**src/rtl/sap1_ram.sv**
```systemverilog
// SAP-1 16x8 program/data RAM with a valid/ready byte-stream loader.
// Define SAP1_RAM_INIT_PROGRAM_EN to make clr load the built-in demo program.
module sap1_ram #(
    parameter int ADDR_WIDTH = 4,
    parameter int DATA_WIDTH = 8
) (
    input  logic                  clk,
    input  logic                  clr,
    input  logic [ADDR_WIDTH-1:0] ram_addres,
    input  logic                  ce_n,
    output logic [DATA_WIDTH-1:0] w_bus_out,
    output logic                  w_bus_oe,
    input  logic                  prog_mode,
    input  logic                  prog_valid,
    input  logic [DATA_WIDTH-1:0] prog_data,
    output logic                  prog_ready,
    output logic [ADDR_WIDTH-1:0] prog_addr,
    output logic                  prog_done
);
    localparam int DEPTH = 2 ** ADDR_WIDTH;
    localparam logic [ADDR_WIDTH-1:0] ADDR_LAST = '1;

    typedef enum logic [1:0] {
        IDLE = 2'd0,
        LOAD = 2'd1,
        DONE = 2'd2
    } state_t;

    state_t                  state_q;
    logic [ADDR_WIDTH-1:0]   prog_addr_q;
    logic                    prog_ready_q;
    logic                    prog_done_q;
    logic [DATA_WIDTH-1:0]   mem_q [DEPTH];
    logic                    wr_en;

    function automatic logic [DATA_WIDTH-1:0] reset_word(input int idx);
`ifdef SAP1_RAM_INIT_PROGRAM_EN
        // LDA 9; ADD A; ADD B; SUB C; OUT; HLT -> result 0x1C
        case (idx)
            0:       return DATA_WIDTH'(8'h09);
            1:       return DATA_WIDTH'(8'h1A);
            2:       return DATA_WIDTH'(8'h1B);
            3:       return DATA_WIDTH'(8'h2C);
            4:       return DATA_WIDTH'(8'hE0);
            5:       return DATA_WIDTH'(8'hF0);
            9:       return DATA_WIDTH'(8'h10);
            10:      return DATA_WIDTH'(8'h14);
            11:      return DATA_WIDTH'(8'h18);
            12:      return DATA_WIDTH'(8'h20);
            default: return '0;
        endcase
`else
        return (idx < 0) ? '1 : '0;
`endif
    endfunction

    assign wr_en = (state_q == LOAD) && prog_valid;

    always_ff @(posedge clk or posedge clr) begin
        if (clr) begin
            for (int i = 0; i < DEPTH; i++) begin
                mem_q[i] <= reset_word(i);
            end
        end else if (wr_en) begin
            mem_q[prog_addr_q] <= prog_data;
        end
    end

    always_ff @(posedge clk or posedge clr) begin
        if (clr) begin
            state_q      <= IDLE;
            prog_addr_q  <= '0;
            prog_ready_q <= 1'b0;
            prog_done_q  <= 1'b0;
        end else begin
            unique case (state_q)
                IDLE: begin
                    prog_addr_q <= '0;
                    prog_done_q <= 1'b0;
                    if (prog_mode) begin
                        state_q      <= LOAD;
                        prog_ready_q <= 1'b1;
                    end else begin
                        prog_ready_q <= 1'b0;
                    end
                end
                LOAD: begin
                    if (!prog_mode) begin
                        state_q      <= IDLE;
                        prog_addr_q  <= '0;
                        prog_ready_q <= 1'b0;
                        prog_done_q  <= 1'b0;
                    end else if (prog_valid) begin
                        prog_addr_q <= prog_addr_q + 1'b1;
                        if (prog_addr_q == ADDR_LAST) begin
                            state_q      <= DONE;
                            prog_ready_q <= 1'b0;
                            prog_done_q  <= 1'b1;
                        end
                    end
                end
                DONE: begin
                    if (!prog_mode) begin
                        state_q     <= IDLE;
                        prog_addr_q <= '0;
                        prog_done_q <= 1'b0;
                    end
                end
                default: begin
                    state_q      <= IDLE;
                    prog_addr_q  <= '0;
                    prog_ready_q <= 1'b0;
                    prog_done_q  <= 1'b0;
                end
            endcase
        end
    end

    // Loader has priority: reads are suppressed while programming.
    assign w_bus_oe   = ~ce_n & ~prog_mode & ~clr;
    assign w_bus_out  = w_bus_oe ? mem_q[ram_addres] : '0;
    assign prog_ready = prog_ready_q;
    assign prog_addr  = prog_addr_q;
    assign prog_done  = prog_done_q;

endmodule

```
**config.mk**
```make
export PLATFORM = ihp-sg13g2
export DESIGN_NAME = sap1_ram
export DESIGN_NICKNAME = d
export VERILOG_FILES = /design/src/rtl/sap1_ram.sv
export SDC_FILE = /design/constraint.sdc
export NUM_CORES = 1
export LEC_CHECK = 0
export ABC_CLOCK_PERIOD_IN_PS = 4900
export BUFFER_PORTS_ARGS = -buffer_cell sg13g2_buf_1
export CAP_MARGIN = 5
export CORE_AREA = 18 18 215 218
export DETAILED_ROUTE_END_ITERATION = 7
export DIE_AREA = 0 0 233 236
export PLACE_DENSITY_LB_ADDON = 0.1
export SLEW_MARGIN = 10
export SYNTH_ARGS = -nofsm -noshare
export SYNTH_HDL_FRONTEND = slang
export SYNTH_SLANG_ARGS = --single-unit
export TNS_END_PERCENT = 100
```
**constraint.sdc**
```tcl
create_clock -name clk -period 4.9 [get_ports clk]
set_input_delay 0 -clock clk [delete_from_list [all_inputs] [get_ports clk]]
set_output_delay 0 -clock clk [all_outputs]
set_load 0.02 [all_outputs]
```
# Yosys cells after proc, flatten, opt, wreduce, memory -nomap -nowiden
# Index checks and enable logic that the tools add are counted.
# word_totals
ff_bits,136
word_cells,73
inputBits,17
memories,0
ram_bits,0
latchBits,0
mem_bits_ro,0
# classes
n_lt_le_gt_ge,3
bitwise,8
div_mod_pow,0
n_mux,27
n_reduce_logical,7
shift,0
addsub,1
mul,0
n_eq_ne,7
# ops
cell,n
$bwmux 128,1
$bmux 8 s4,1
$demux 8 s4,1
$mux 8,4
$mux 4,3
$ge 5x5->1 const B,2
$mux 2,5
$not 4->5,2
$mux 1,8
$pmux 4 s2,1
$pmux 2 s3,1
$reduce_and 3->1,2
$lt 5x1->1 const B,1
$add 4x1->4 const B,1
$eq 4x4->1 const B,1
$ne 2x2->1 const B,2
$not 1->1,4
$reduce_and 4->1,1
$ne 3x2->1 const B,1
$ne 3x3->1 const B,1
$pmux 1 s3,1
$and 1x1->1,2
$eq 2x1->1 const B,1
$eq 2x2->1 const B,1
other kinds (4),5

# Longest topological paths before layout
# Gate-level depths: netlist of the first run.
# depth
word_depth,6
depth_mapped,8
ltp_nobuf,5

# Worst setup path before layout of the first run
# OpenSTA, ideal clock, no wires.
# synth_timing
path_kind,flip-flop to flip-flop
startpoint,"register prog_addr_q[2], in the netlist prog_addr[2]"
endpoint,register mem_q[56] (netlist bit)
stages_incl_launch_ff,7
setup_ns,0.122
arrival_ns,0.961
required_time_ns,4.778
n_path_buf,2
path_slack_ns,3.817
synth_period_minus_slack_ns,1.083
cell_sequence,dfrbpq_1 buf_2 nor2b_1 nand3_1 nor3_1 buf_4 mux2_1
# synth_between
elab_chain_cells,6
word_cells_on_any_way,7
classes_between,2 x order compare; 3 x mux; 1 x bitwise; 1 x reduce/logical
# synth_lines
item,line,text
"start, declared",30,logic [ADDR_WIDTH-1:0] prog_addr_q;
"start signal, assigned",94,prog_addr_q <= prog_addr_q + 1'b1;
$not 4->5 (not written as such) (*),65,mem_q[prog_addr_q] <= prog_data;
$ge 5x5->1 (not written as such) / $lt 5x1->1 (equally long branches),65,
$logic_and 1x1->1 (not written as such),65,
$mux 8 (not written as such),65,
$demux 8 s4 (*),65,
$bwmux 128 (*),65,
"end signal, assigned by index",62,mem_q[i] <= reset_word(i);
"end signal, assigned by index",65,
"end, declared",33,logic [DATA_WIDTH-1:0] mem_q [DEPTH];
# Every way passes the cells marked *; elsewhere a longest branch is shown, timed or not.
# A chain may end at the register's enable or synchronous reset.

# Worst setup path after layout of the first run
# layout_timing
startpoint,input port ram_addres[2]
endpoint,output port w_bus_out[5]
# layout_between
elab_chain_cells,5
# layout_lines
item,line,text
"start, declared",9,"input logic [ADDR_WIDTH-1:0] ram_addres,"
$not 4->5 (not written as such),121,assign w_bus_out = w_bus_oe ? mem_q[ram_addres] : '0;
$bmux 8 s4,121,
$mux 8 (not written as such) (2 in a row),121,
$mux 8,121,
"end, declared",11,"output logic [DATA_WIDTH-1:0] w_bus_out,"
# No other way between the ends. The select of a mux whose other input is x is not followed.

==> results of run 1 <==
metrics by stage:
step | setup slack [ns] | power (mW) | instance area, sq um
3_3_place_gp | 3.01 | 1.69 | 11800
3_5_place_dp | 2.94 | 1.69 | 11800
5_1_grt | 2.82 | 3.15 | 13500
6_report | 2.99 | 3.07 | 13500
4_1_cts | 2.93 | 3.08 | 13500
2_1_floorplan | 2.37 | 1.67 | 11800
placed cells by master, fill, tap and decap left out:
master / n
dlygate4sd3_1: 12
nor3_1: 11
xnor2_1: 1
nand2b_1: 6
buf_8: 33
nand4_1: 2
nand3_1: 4
o21ai_1: 15
nor3_2: 1
nand2_1: 6
and3_1: 1
and2_1: 5
mux4_1: 25
nor2_1: 27
a22oi_1: 10
buf_1: 80
a21oi_1: 10
nor2b_2: 1
inv_1: 12
nor2b_1: 10
dfrbpq_1: 136
buf_16: 16
mux2_1: 143
cells by family (layout without fill, tap and decap cells):
kind of cell | Yosys count | in the layout
AOI/OAI and AO/OA | 35 | 35
xor gates and xnor gates | 1 | 1
buffers and inverters | 57 | 153
DFF | 136 | 136
muxes | 168 | 168
and+or+nand+nor | 74 | 74
area by class of cell:
cell class / count / area (sq um)
repair buffers: 92 / 777
clock buffers: 49 / 1500
fillers: 2354 / 25100
clock inverters: 8 / 43.5
flip-flops and latches: 136 / 6660
inverters: 4 / 21.8
multi-input cells: 278 / 4530
metal layers:
metal / routed length [um] / global-route usage / up-vias
Metal5: 0 / 0 / -
Metal4: 144 / 0 / 0
Metal3: 11100 / 0.101 / 20
Metal2: 11900 / 0.137 / 1823
Metal1: - / - / 2012
path summary, 6_finish.rpt:
kind | from | endpoint
min reg2reg | prog_ready$_DFFE_PP0P_ | prog_ready$_DFFE_PP0P_
min in group asynchronous | clr | mem_q[55]$_DFFE_PP0P_
max reg2reg | state_q[0]$_DFFE_PP0P_ | mem_q[121]$_DFFE_PP0P_
max in group asynchronous | clr | mem_q[35]$_DFFE_PP0P_
min | ce_n | w_bus_oe
max | ram_addres[2] | w_bus_out[5]
critical path: stages:
cell     delay, ns
buf_1         0.19
buf_1         0.36
buf_1         0.41
buf_1         0.34
mux4_1        0.30
a22oi_1       0.09
o21ai_1       0.07
buf_1         0.13
sequential cells by signal (all words and copies together), names as in the netlist:
register	flops
prog_done	1
state_q	2
prog_addr	4
prog_ready	1
mem_q	128
synthesized netlist by cell type, drive strengths merged:
cell / n
nand2b: 6
nor3: 12
and3: 1
xnor2: 1
and2: 5
a22oi: 10
a21oi: 10
nand2: 6
nor2b: 11
dfrbpq: 136
nand3: 4
nor2: 27
mux2: 143
inv: 4
nand4: 2
mux4: 25
o21ai: 15
buf: 53
where the power goes:
part,total [mW],switching (mW),internal (mW)
logic,0.122,0.0572,0.0645
clock network,1.38,0.410,0.971
registers,1.56,0.0141,1.55
total,3.07,0.481,2.59
==> impl_metrics.env, run 1 <==
export IMPL_outcome="finished with violations"
export IMPL_violations="fanout limit"
export IMPL_routabilityCongestion=0.474
export IMPL_ff2ff_path_depth=4
export IMPL_drt_total_wl_um=23100
export IMPL_grt_max_degree=17
export IMPL_synth_comb_area_leader="multiplexers"
export IMPL_core_sq_um=38600
export IMPL_final_cells=567
export IMPL_synth_simple_area_share=0.0534
export IMPL_die_y_um=236
export IMPL_finClkSkew_ns=0.00555
export IMPL_antenna_left=0
export IMPL_die_w_um=233
export IMPL_io_pins=32
export IMPL_end_kind="output port"
export IMPL_synthToLayoutAreaGrowth_pct=14.8
export IMPL_r2r_slack_ns=3.08
export IMPL_vias=3855
export IMPL_vias_per_cell=6.80
export IMPL_drv_cap=0
export IMPL_cts_tree="done"
export IMPL_track_usage=0.0585
export IMPL_post_cts_setup_buffer_count=0
export IMPL_final_max_slew_violation_count=0
export IMPL_antenna_found_initial=0
export IMPL_portBuffers=31
export IMPL_peakVddDrop_v=0.00330
export IMPL_synthesis_nets=488
export IMPL_synth_area_leaders="dfrbpq_1 57%, mux2_1 22%, mux4_1 8.1%"
export IMPL_final_hold_violation_count=0
export IMPL_cts_buffers_inserted=49
export IMPL_grt_overflow=0
export IMPL_path_class="in -> out"
export IMPL_holdCritPathClass="in -> out"
export IMPL_drive_gt1_frac=0.0899
export IMPL_relSlewSlack=0.607
export IMPL_yosysUniqueCellTypes=23
export IMPL_nets=578
export IMPL_synth_warnings=1
export IMPL_yosys_area_top_type="dfrbpq_1"
export IMPL_finalCritPeriodShare=0.390
export IMPL_arrival_ns=1.91
export IMPL_routedWlPerCell_um=40.8
export IMPL_layout_min_cycle_time_ns=1.91
export IMPL_rows=52
export IMPL_hold_depth=3
export IMPL_syn_inst=471
export IMPL_hpwlAfterDp_um=15900
export IMPL_drv_fanout=1
export IMPL_final_util=0.351
export IMPL_setup_viol=0
export IMPL_powerDensity_nw_per_um2=227
export IMPL_clock_sinks=136
export IMPL_cts_resized=0
export IMPL_path_max_fanout=8
export IMPL_nWellTaps=0
export IMPL_clock_path_buffers=3
export IMPL_n_antenna_cell=0
export IMPL_ys_ff_latch=136
export IMPL_syn_area_per_cell_sq_um=25.0
export IMPL_synth_top_area_frac=0.565
export IMPL_htreeDepth=5
export IMPL_rsz0062_at_grt="no"
export IMPL_place_inst=498
export IMPL_hold_ws_ns=0.212
export IMPL_drc=0
export IMPL_max_freq_mhz=523
export IMPL_start_util=0.306
export IMPL_drtIter0Drc=116
export IMPL_ys_seq_area_frac=0.565
export IMPL_synth_compound_area_frac=0.0284
export IMPL_synthMuxAreaShare=0.301
export IMPL_first_pass_iters=4
export IMPL_ctsHoldBuffers=12
export IMPL_insertion_delay_ns=0.37
export IMPL_max_slew_worst_pin_slew_ns=0.986
export IMPL_cts_root_buf="buf_8"
export IMPL_crit_path_start_kind="input port"
export IMPL_p_leak_nw=1660
export IMPL_synthXorXnorAreaFrac=0.00123
export IMPL_synth_area_sq_um=11800
export IMPL_grt_pass1_wl_um=34800
export IMPL_cp_required_ns=4.90
export IMPL_grt_pass1_vias=4415
export IMPL_die_area_sq_um=55000
export IMPL_totalNegativeSetupSlack_ns=0
No activity file was read; power rests on OpenSTA's default activity.
==> run 2: changes to the inputs <==
--- a/config.mk
+++ b/config.mk
@@ -5,12 +5,13 @@
 export SDC_FILE = /design/constraint.sdc
 export NUM_CORES = 1
 export LEC_CHECK = 0
-export ABC_CLOCK_PERIOD_IN_PS = 4900
+export ABC_AREA = 1
+export ABC_CLOCK_PERIOD_IN_PS = 1950
 export BUFFER_PORTS_ARGS = -buffer_cell sg13g2_buf_1
 export CAP_MARGIN = 5
-export CORE_AREA = 18 18 215 218
+export CORE_AREA = 18 18 222 225
 export DETAILED_ROUTE_END_ITERATION = 7
-export DIE_AREA = 0 0 233 236
+export DIE_AREA = 0 0 240 243
 export PLACE_DENSITY_LB_ADDON = 0.1
 export SLEW_MARGIN = 10
 export SYNTH_ARGS = -nofsm -noshare
==> constraint.sdc (replaced) <==
create_clock -name clk -period 1.95 [get_ports clk]
set_input_delay 0 -clock clk [delete_from_list [all_inputs] [get_ports clk]]
set_output_delay 0 -clock clk [all_outputs]
set_load 0.02 [all_outputs]
==> run 2 against run 1 <==
Net effect: the flow still finishes with violations (fanout limit); final area up 9.4%; critical endpoint is now mem_q[0]$_DFFE_PP0P_; area after synthesis up 7.7%; die area increased by 6.1%; sequential power rose to 2.7 times the previous value; synthesized cell count up 80%; routed wire length grew 15%; global-route usage is 0.45 points higher; highest routed layer unchanged; via count grew 48%; combinational power grew to 5.2 times the previous value; clock-buffer cell count unchanged; non-clock buffer count rose by 59; largest power group unchanged.
==> impl_metrics.env, run 2 <==
export IMPL_synthesis_nets=863
export IMPL_drive_gt1_frac=0.0997
export IMPL_arrival_ns=1.62
export IMPL_core_sq_um=41500
export IMPL_yosysMostFrequentCell="nand2_1"
export IMPL_grt_pass1_vias=6226
export IMPL_finalCritPeriodShare=0.710
export IMPL_path_class="reg -> reg"
export IMPL_max_freq_mhz=722
export IMPL_path_max_fanout=8
export IMPL_grt_max_degree=17
export IMPL_track_usage=0.0629
export IMPL_die_y_um=243
export IMPL_routabilityCongestion=0.471
export IMPL_fin_area_sq_um=14800
export IMPL_die_area_sq_um=58300
export IMPL_cts_root_buf="buf_8"
export IMPL_hpwlAfterDp_um=20600
export IMPL_layout_min_cycle_time_ns=1.38
export IMPL_syn_inst=846
export IMPL_drtIter0Drc=178
export IMPL_holdCritPathClass="in -> reg"
export IMPL_relSlewSlack=0.862
export IMPL_crit_path_start_kind="flop"
export IMPL_cts_resized=0
export IMPL_multiInputGateArea_sq_um=4850
export IMPL_rows=54
export IMPL_powerDensity_nw_per_um2=560
export IMPL_synth_area_sq_um=12700
export IMPL_io_pins=32
export IMPL_totalNegativeSetupSlack_ns=0
export IMPL_nWellTaps=0
export IMPL_violations="fanout limit"
export IMPL_layout_commonest_cell="nand2_1"
export IMPL_postPlaceCellArea_sq_um=13100
export IMPL_setup_viol=0
export IMPL_cts_tree="done"
export IMPL_p_leak_nw=1730
export IMPL_final_cell_mix="196 x nand2_1, 137 x o21ai_1, 136 x dfrbpq_1"
export IMPL_yosys_area_top_type="dfrbpq_1"
export IMPL_die_w_um=240
export IMPL_ys_seq_area_frac=0.524
export IMPL_grt_overflow=0
export IMPL_synth_area_leaders="dfrbpq_1 52%, nand2_1 11%, o21ai_1 9.8%"
export IMPL_start_util=0.306
export IMPL_synth_top_area_frac=0.524
export IMPL_end_kind="flop"
export IMPL_clock_path_buffers=3
export IMPL_final_max_slew_violation_count=0
export IMPL_max_slew_worst_pin_slew_ns=0.346
export IMPL_yosysUniqueCellTypes=21
export IMPL_synth_ff_type="dfrbpq_1"
export IMPL_outcome="finished with violations"
export IMPL_synthToLayoutAreaGrowth_pct=16.5
export IMPL_grt_pass1_wl_um=41500
export IMPL_cts_buffers_inserted=49
export IMPL_ys_top_cells_by_count="196 x nand2_1, 137 x o21ai_1, 136 x dfrbpq_1"
export IMPL_vias=5714
export IMPL_syn_area_per_cell_sq_um=15.0
export IMPL_n_antenna_cell=0
export IMPL_first_pass_iters=4
export IMPL_drt_total_wl_um=26700
export IMPL_htreeDepth=5
export IMPL_ys_ff_latch=136
export IMPL_largest_reg_flops=128
export IMPL_hold_ws_ns=0.0758
export IMPL_cp_required_ns=2.19
export IMPL_largest_register="mem_q"
export IMPL_synth_warnings=1
export IMPL_portBuffers=31
export IMPL_cts_clk_slew_worst_paths_ns=0.03
export IMPL_n_fill_cell=2768
export IMPL_drv_fanout=1
export IMPL_rsz0062_at_grt="no"
export IMPL_antenna_found_initial=0
export IMPL_drv_cap=0
export IMPL_vias_per_cell=5.70
export IMPL_antenna_left=0
export IMPL_final_hold_violation_count=0
export IMPL_regArea_sq_um=6660
export IMPL_post_cts_setup_buffer_count=0
export IMPL_drc=0
export IMPL_insertion_delay_ns=0.37
export IMPL_clock_sinks=136
export IMPL_routedWlPerCell_um=26.6
export IMPL_nets=1014
export IMPL_finClkSkew_ns=0.00360
export IMPL_peakVddDrop_v=0.00729
==> run 2: worst max-delay path, stage by stage, from the launching register on <==
cell,delay [ns]
dfrbpq_1,0.20
nand3_1,0.23
nor3_2,0.29
nand2_2,0.21
buf_1,0.20
o21ai_1,0.12
==> run 2: per-layer routing <==
metal	global-route usage	wire length [um]
Metal5	0	0
Metal2	0.150	14200
Metal3	0.106	12500
Metal4	0	93
==> run 2: repair_timing <==
item / in CTS / in global routing
endpoints found under the setup margin: 0 / 0
hold buffers: 11 / 0
hold endpoints to repair: 44 / 0
==> run 2: final cells by class <==
class                      count  share of cell area
multi-input combinational    565               0.328
clock buffer                  49               0.102
timing repair buffer         151              0.0825
inverter                      94              0.0353
clock inverter                 8             0.00294
sequential                   136               0.450
==> run 2: cell families (layout without fill, tap and decap cells) <==
kind of cell	count (synthesis)	after routing	share of synthesized area
AOI/OAI and AO/OA	170	170	0.121
xor gates and xnor gates	1	1	0.00114
buffers and inverters	145	302	0.0938
DFF	136	136	0.524
and+or+nand+nor	394	394	0.259
==> run 2: through the flow <==
step / setup WS (ns) / utilization / power (mW) / cells
after floorplan: 0.555 / - / 4.65 / 846
final: 0.565 / 0.356 / 8.28 / 1003
after global routing: 0.397 / 0.356 / 8.57 / 1003
after CTS: 0.541 / 0.356 / 8.33 / 1003
after detailed placement: 0.553 / 0.315 / 4.82 / 935
after global placement: 0.553 / 0.315 / 4.82 / 935
==> run 2: path summary, 6_finish.rpt <==
check	cells after the start	end	slack (ns)	from
hold / removal	6	state_q[0]$_DFFE_PP0P_	0.08	prog_valid
min in group asynchronous	3	prog_done$_DFFE_PP0P_	0.29	clr
setup reg to reg	5	mem_q[0]$_DFFE_PP0P_	0.57	state_q[0]$_DFFE_PP0P_
setup / recovery	5	mem_q[0]$_DFFE_PP0P_	0.57	state_q[0]$_DFFE_PP0P_
hold reg to reg	2	mem_q[127]$_DFFE_PP0P_	0.28	mem_q[127]$_DFFE_PP0P_
max in group asynchronous	6	mem_q[60]$_DFFE_PP0P_	0.99	clr
==> run 2: report_power, final <==
part           switching (mW)  internal (mW)
logic                   0.394          0.240
registers              0.0755           4.10
clock network            1.03           2.44
total                    1.50           6.78
==> run 3: changes to the inputs <==
--- a/config.mk
+++ b/config.mk
@@ -5,13 +5,13 @@
 export SDC_FILE = /design/constraint.sdc
 export NUM_CORES = 1
 export LEC_CHECK = 0
-export ABC_AREA = 1
-export ABC_CLOCK_PERIOD_IN_PS = 1950
+export ABC_AREA = 0
+export ABC_CLOCK_PERIOD_IN_PS = 1250
 export BUFFER_PORTS_ARGS = -buffer_cell sg13g2_buf_1
 export CAP_MARGIN = 5
-export CORE_AREA = 18 18 222 225
+export CORE_AREA = 18 18 215 218
 export DETAILED_ROUTE_END_ITERATION = 7
-export DIE_AREA = 0 0 240 243
+export DIE_AREA = 0 0 233 236
 export PLACE_DENSITY_LB_ADDON = 0.1
 export SLEW_MARGIN = 10
 export SYNTH_ARGS = -nofsm -noshare
==> constraint.sdc (replaced) <==
create_clock -name clk -period 1.25 [get_ports clk]
set_input_delay 0 -clock clk [delete_from_list [all_inputs] [get_ports clk]]
set_output_delay 0 -clock clk [all_outputs]
set_load 0.02 [all_outputs]
==> run 3 against run 2 <==
Net effect: the run ends with fanout limit, setup timing unresolved; core utilization up 1.6 points; clock power up 55%; critical path depth up 2; final area down 3.0%; sequential cell count unchanged; routed wire length down 11%; largest cell class unchanged.
==> impl_metrics.env, run 3 (synthesis results as in run 1) <==
export IMPL_drv_fanout=1
export IMPL_final_hold_violation_count=0
export IMPL_end_kind="output port"
export IMPL_htreeDepth=5
export IMPL_holdCritPathClass="in -> reg"
export IMPL_nWellTaps=0
export IMPL_largest_register="mem_q"
export IMPL_critical_path_max_stage_delay_ns=0.19
export IMPL_hpwlAfterDp_um=17000
export IMPL_die_area_sq_um=55000
export IMPL_finClkSkew_ns=0.00788
export IMPL_drc=0
export IMPL_cts_root_buf="buf_8"
export IMPL_relSlewSlack=0.865
export IMPL_r2r_slack_ns=0.12
export IMPL_cts_buffers_inserted=49
export IMPL_clock_path_buffers=3
export IMPL_largest_reg_flops=128
export IMPL_track_usage=0.0597
export IMPL_outcome="finished with violations"
export IMPL_slowest_stage="dfrbpq_2"
export IMPL_setup_viol=1
export IMPL_grt_overflow=0
export IMPL_portBuffers=31
export IMPL_routabilityCongestion=0.476
export IMPL_final_cell_mix="143 x mux2_1, 132 x dfrbpq_1, 93 x buf_1"
export IMPL_grt_pass1_vias=4590
export IMPL_die_w_um=233
export IMPL_max_slew_worst_pin_slew_ns=0.340
export IMPL_cp_required_ns=1.25
export IMPL_fin_area_sq_um=14400
export IMPL_start_util=0.306
export IMPL_wl_metal4_um=237
export IMPL_wl_metal2_um=12700
export IMPL_drt_total_wl_um=23700
export IMPL_io_pins=32
export IMPL_layout_min_cycle_time_ns=1.25
export IMPL_drive_gt1_frac=0.174
export IMPL_first_pass_iters=4
export IMPL_finalCritPeriodShare=1.00
export IMPL_path_max_fanout=2
export IMPL_power_mw=12.1
export IMPL_totalNegativeSetupSlack_ns=-0.00201
export IMPL_layout_commonest_cell="mux2_1"
export IMPL_peakVddDrop_v=0.00812
export IMPL_rows=52
export IMPL_insertion_delay_ns=0.37
export IMPL_antenna_found_initial=0
export IMPL_p_leak_nw=1620
export IMPL_timing_final_ws_setup_ns=-0.00201
export IMPL_final_max_slew_violation_count=0
export IMPL_vias_per_cell=6.46
export IMPL_violations="fanout limit, setup timing"
export IMPL_antenna_left=0
export IMPL_final_util=0.372
export IMPL_drtIter0Drc=147
export IMPL_n_antenna_cell=0
export IMPL_synthToLayoutAreaGrowth_pct=21.8
export IMPL_die_y_um=236
export IMPL_vias=3996
export IMPL_max_freq_mhz=799
export IMPL_grt_max_degree=17
export IMPL_clock_sinks=136
export IMPL_drv_cap=0
export IMPL_routedWlPerCell_um=38.4
export IMPL_nets=630
export IMPL_rsz0062_at_grt="yes"
export IMPL_postPlaceCellArea_sq_um=12500
export IMPL_crit_chain="mux2_1 -> nor2_1 -> nor3_2 -> buf_8 -> a21oi_1 -> o21ai_1 -> buf_2"
export IMPL_powerDensity_nw_per_um2=839
export IMPL_hold_ws_ns=0.225
export IMPL_grt_pass1_wl_um=35800
export IMPL_cts_tree="done"
export IMPL_path_class="reg -> out"
export IMPL_cts_clk_slew_worst_paths_ns=0.03
export IMPL_crit_path_start_kind="flop"
export IMPL_arrival_ns=1.25
export IMPL_core_sq_um=38600
export IMPL_wl_metal3_um=10800
[run 3: cell types whose count changed in the layout (fill, tap and decap cells not counted), moves of 24 or more]
| cell | delta |
|---|---|
| inv_1 | -87 |
| a21oi_1 | -24 |
| buf_1 | -41 |
| mux2_1 | +143 |
| nand2_2 | -35 |
| nand2_1 | -190 |
| o21ai_1 | -122 |
| mux4_1 | +25 |
| nand3_1 | -79 |
| nand2b_1 | -40 |
[run 3: report_power, final]
group	switching [mW]	internal, mW
combinational	0.243	0.284
sequential	0.0556	6.08
clock	1.59	3.81
total	1.88	10.2
[run 3: per-stage QoR]
step	setup slack (ns)	instances
5_1_grt	-0.0954	619
4_1_cts	-0.0459	615
3_5_place_dp	-0.0567	545
3_3_place_gp	-0.0484	544
6_report	-0.00201	619
2_1_floorplan	0.167	471
[run 3: area by class of cell]
class	count	area [sq um]
clock buffer	49	1500
clock inverter	8	43.5
fill	2332	24200
inverter	4	27.2
multi-input combinational	278	4600
sequential	136	6670
timing repair buffer	144	1520
[run 3: worst max-delay path: cells and delay by family (launching register included)]
family | cells | cell delay (ns)
and+or+nand+nor | 2 | 0.17
DFF | 1 | 0.19
buffers and inverters | 2 | 0.25
AOI/OAI and AO/OA | 2 | 0.18
muxes | 1 | 0.10
[run 3: path summary, 6_finish.rpt]
kind	start	end	cells past startpoint
worst max-delay path	mem_q[60]$_DFFE_PP0P_	w_bus_out[4]	7
worst min-delay path	prog_data[3]	mem_q[3]$_DFFE_PP0P_	3
worst max register to register	state_q[1]$_DFFE_PP0P_	mem_q[112]$_DFFE_PP0P_	6
worst min register to register	prog_ready$_DFFE_PP0P_	prog_ready$_DFFE_PP0P_	2
max in group asynchronous	clr	mem_q[108]$_DFFE_PP0P_	6
min in group asynchronous	clr	mem_q[91]$_DFFE_PP0P_	3
[run 3: metal layers]
metal   part of all wire  vias up  global-route usage
Metal2              0.53     1843               0.144
Metal5                 0        -                   0
Metal1                 -     2122                   -
Metal3              0.46       31              0.0992
Metal4             0.010        0            0.000725
[run 3: timing repair]
item / in CTS / in global routing
hold buffers: 11 / 0
setup buffers: 3 / 4
pin swaps: 5 / 10
gates resized for setup: 13 / 11
endpoints found under the hold margin: 50 / 0
setup endpoints to repair: 7 / 19
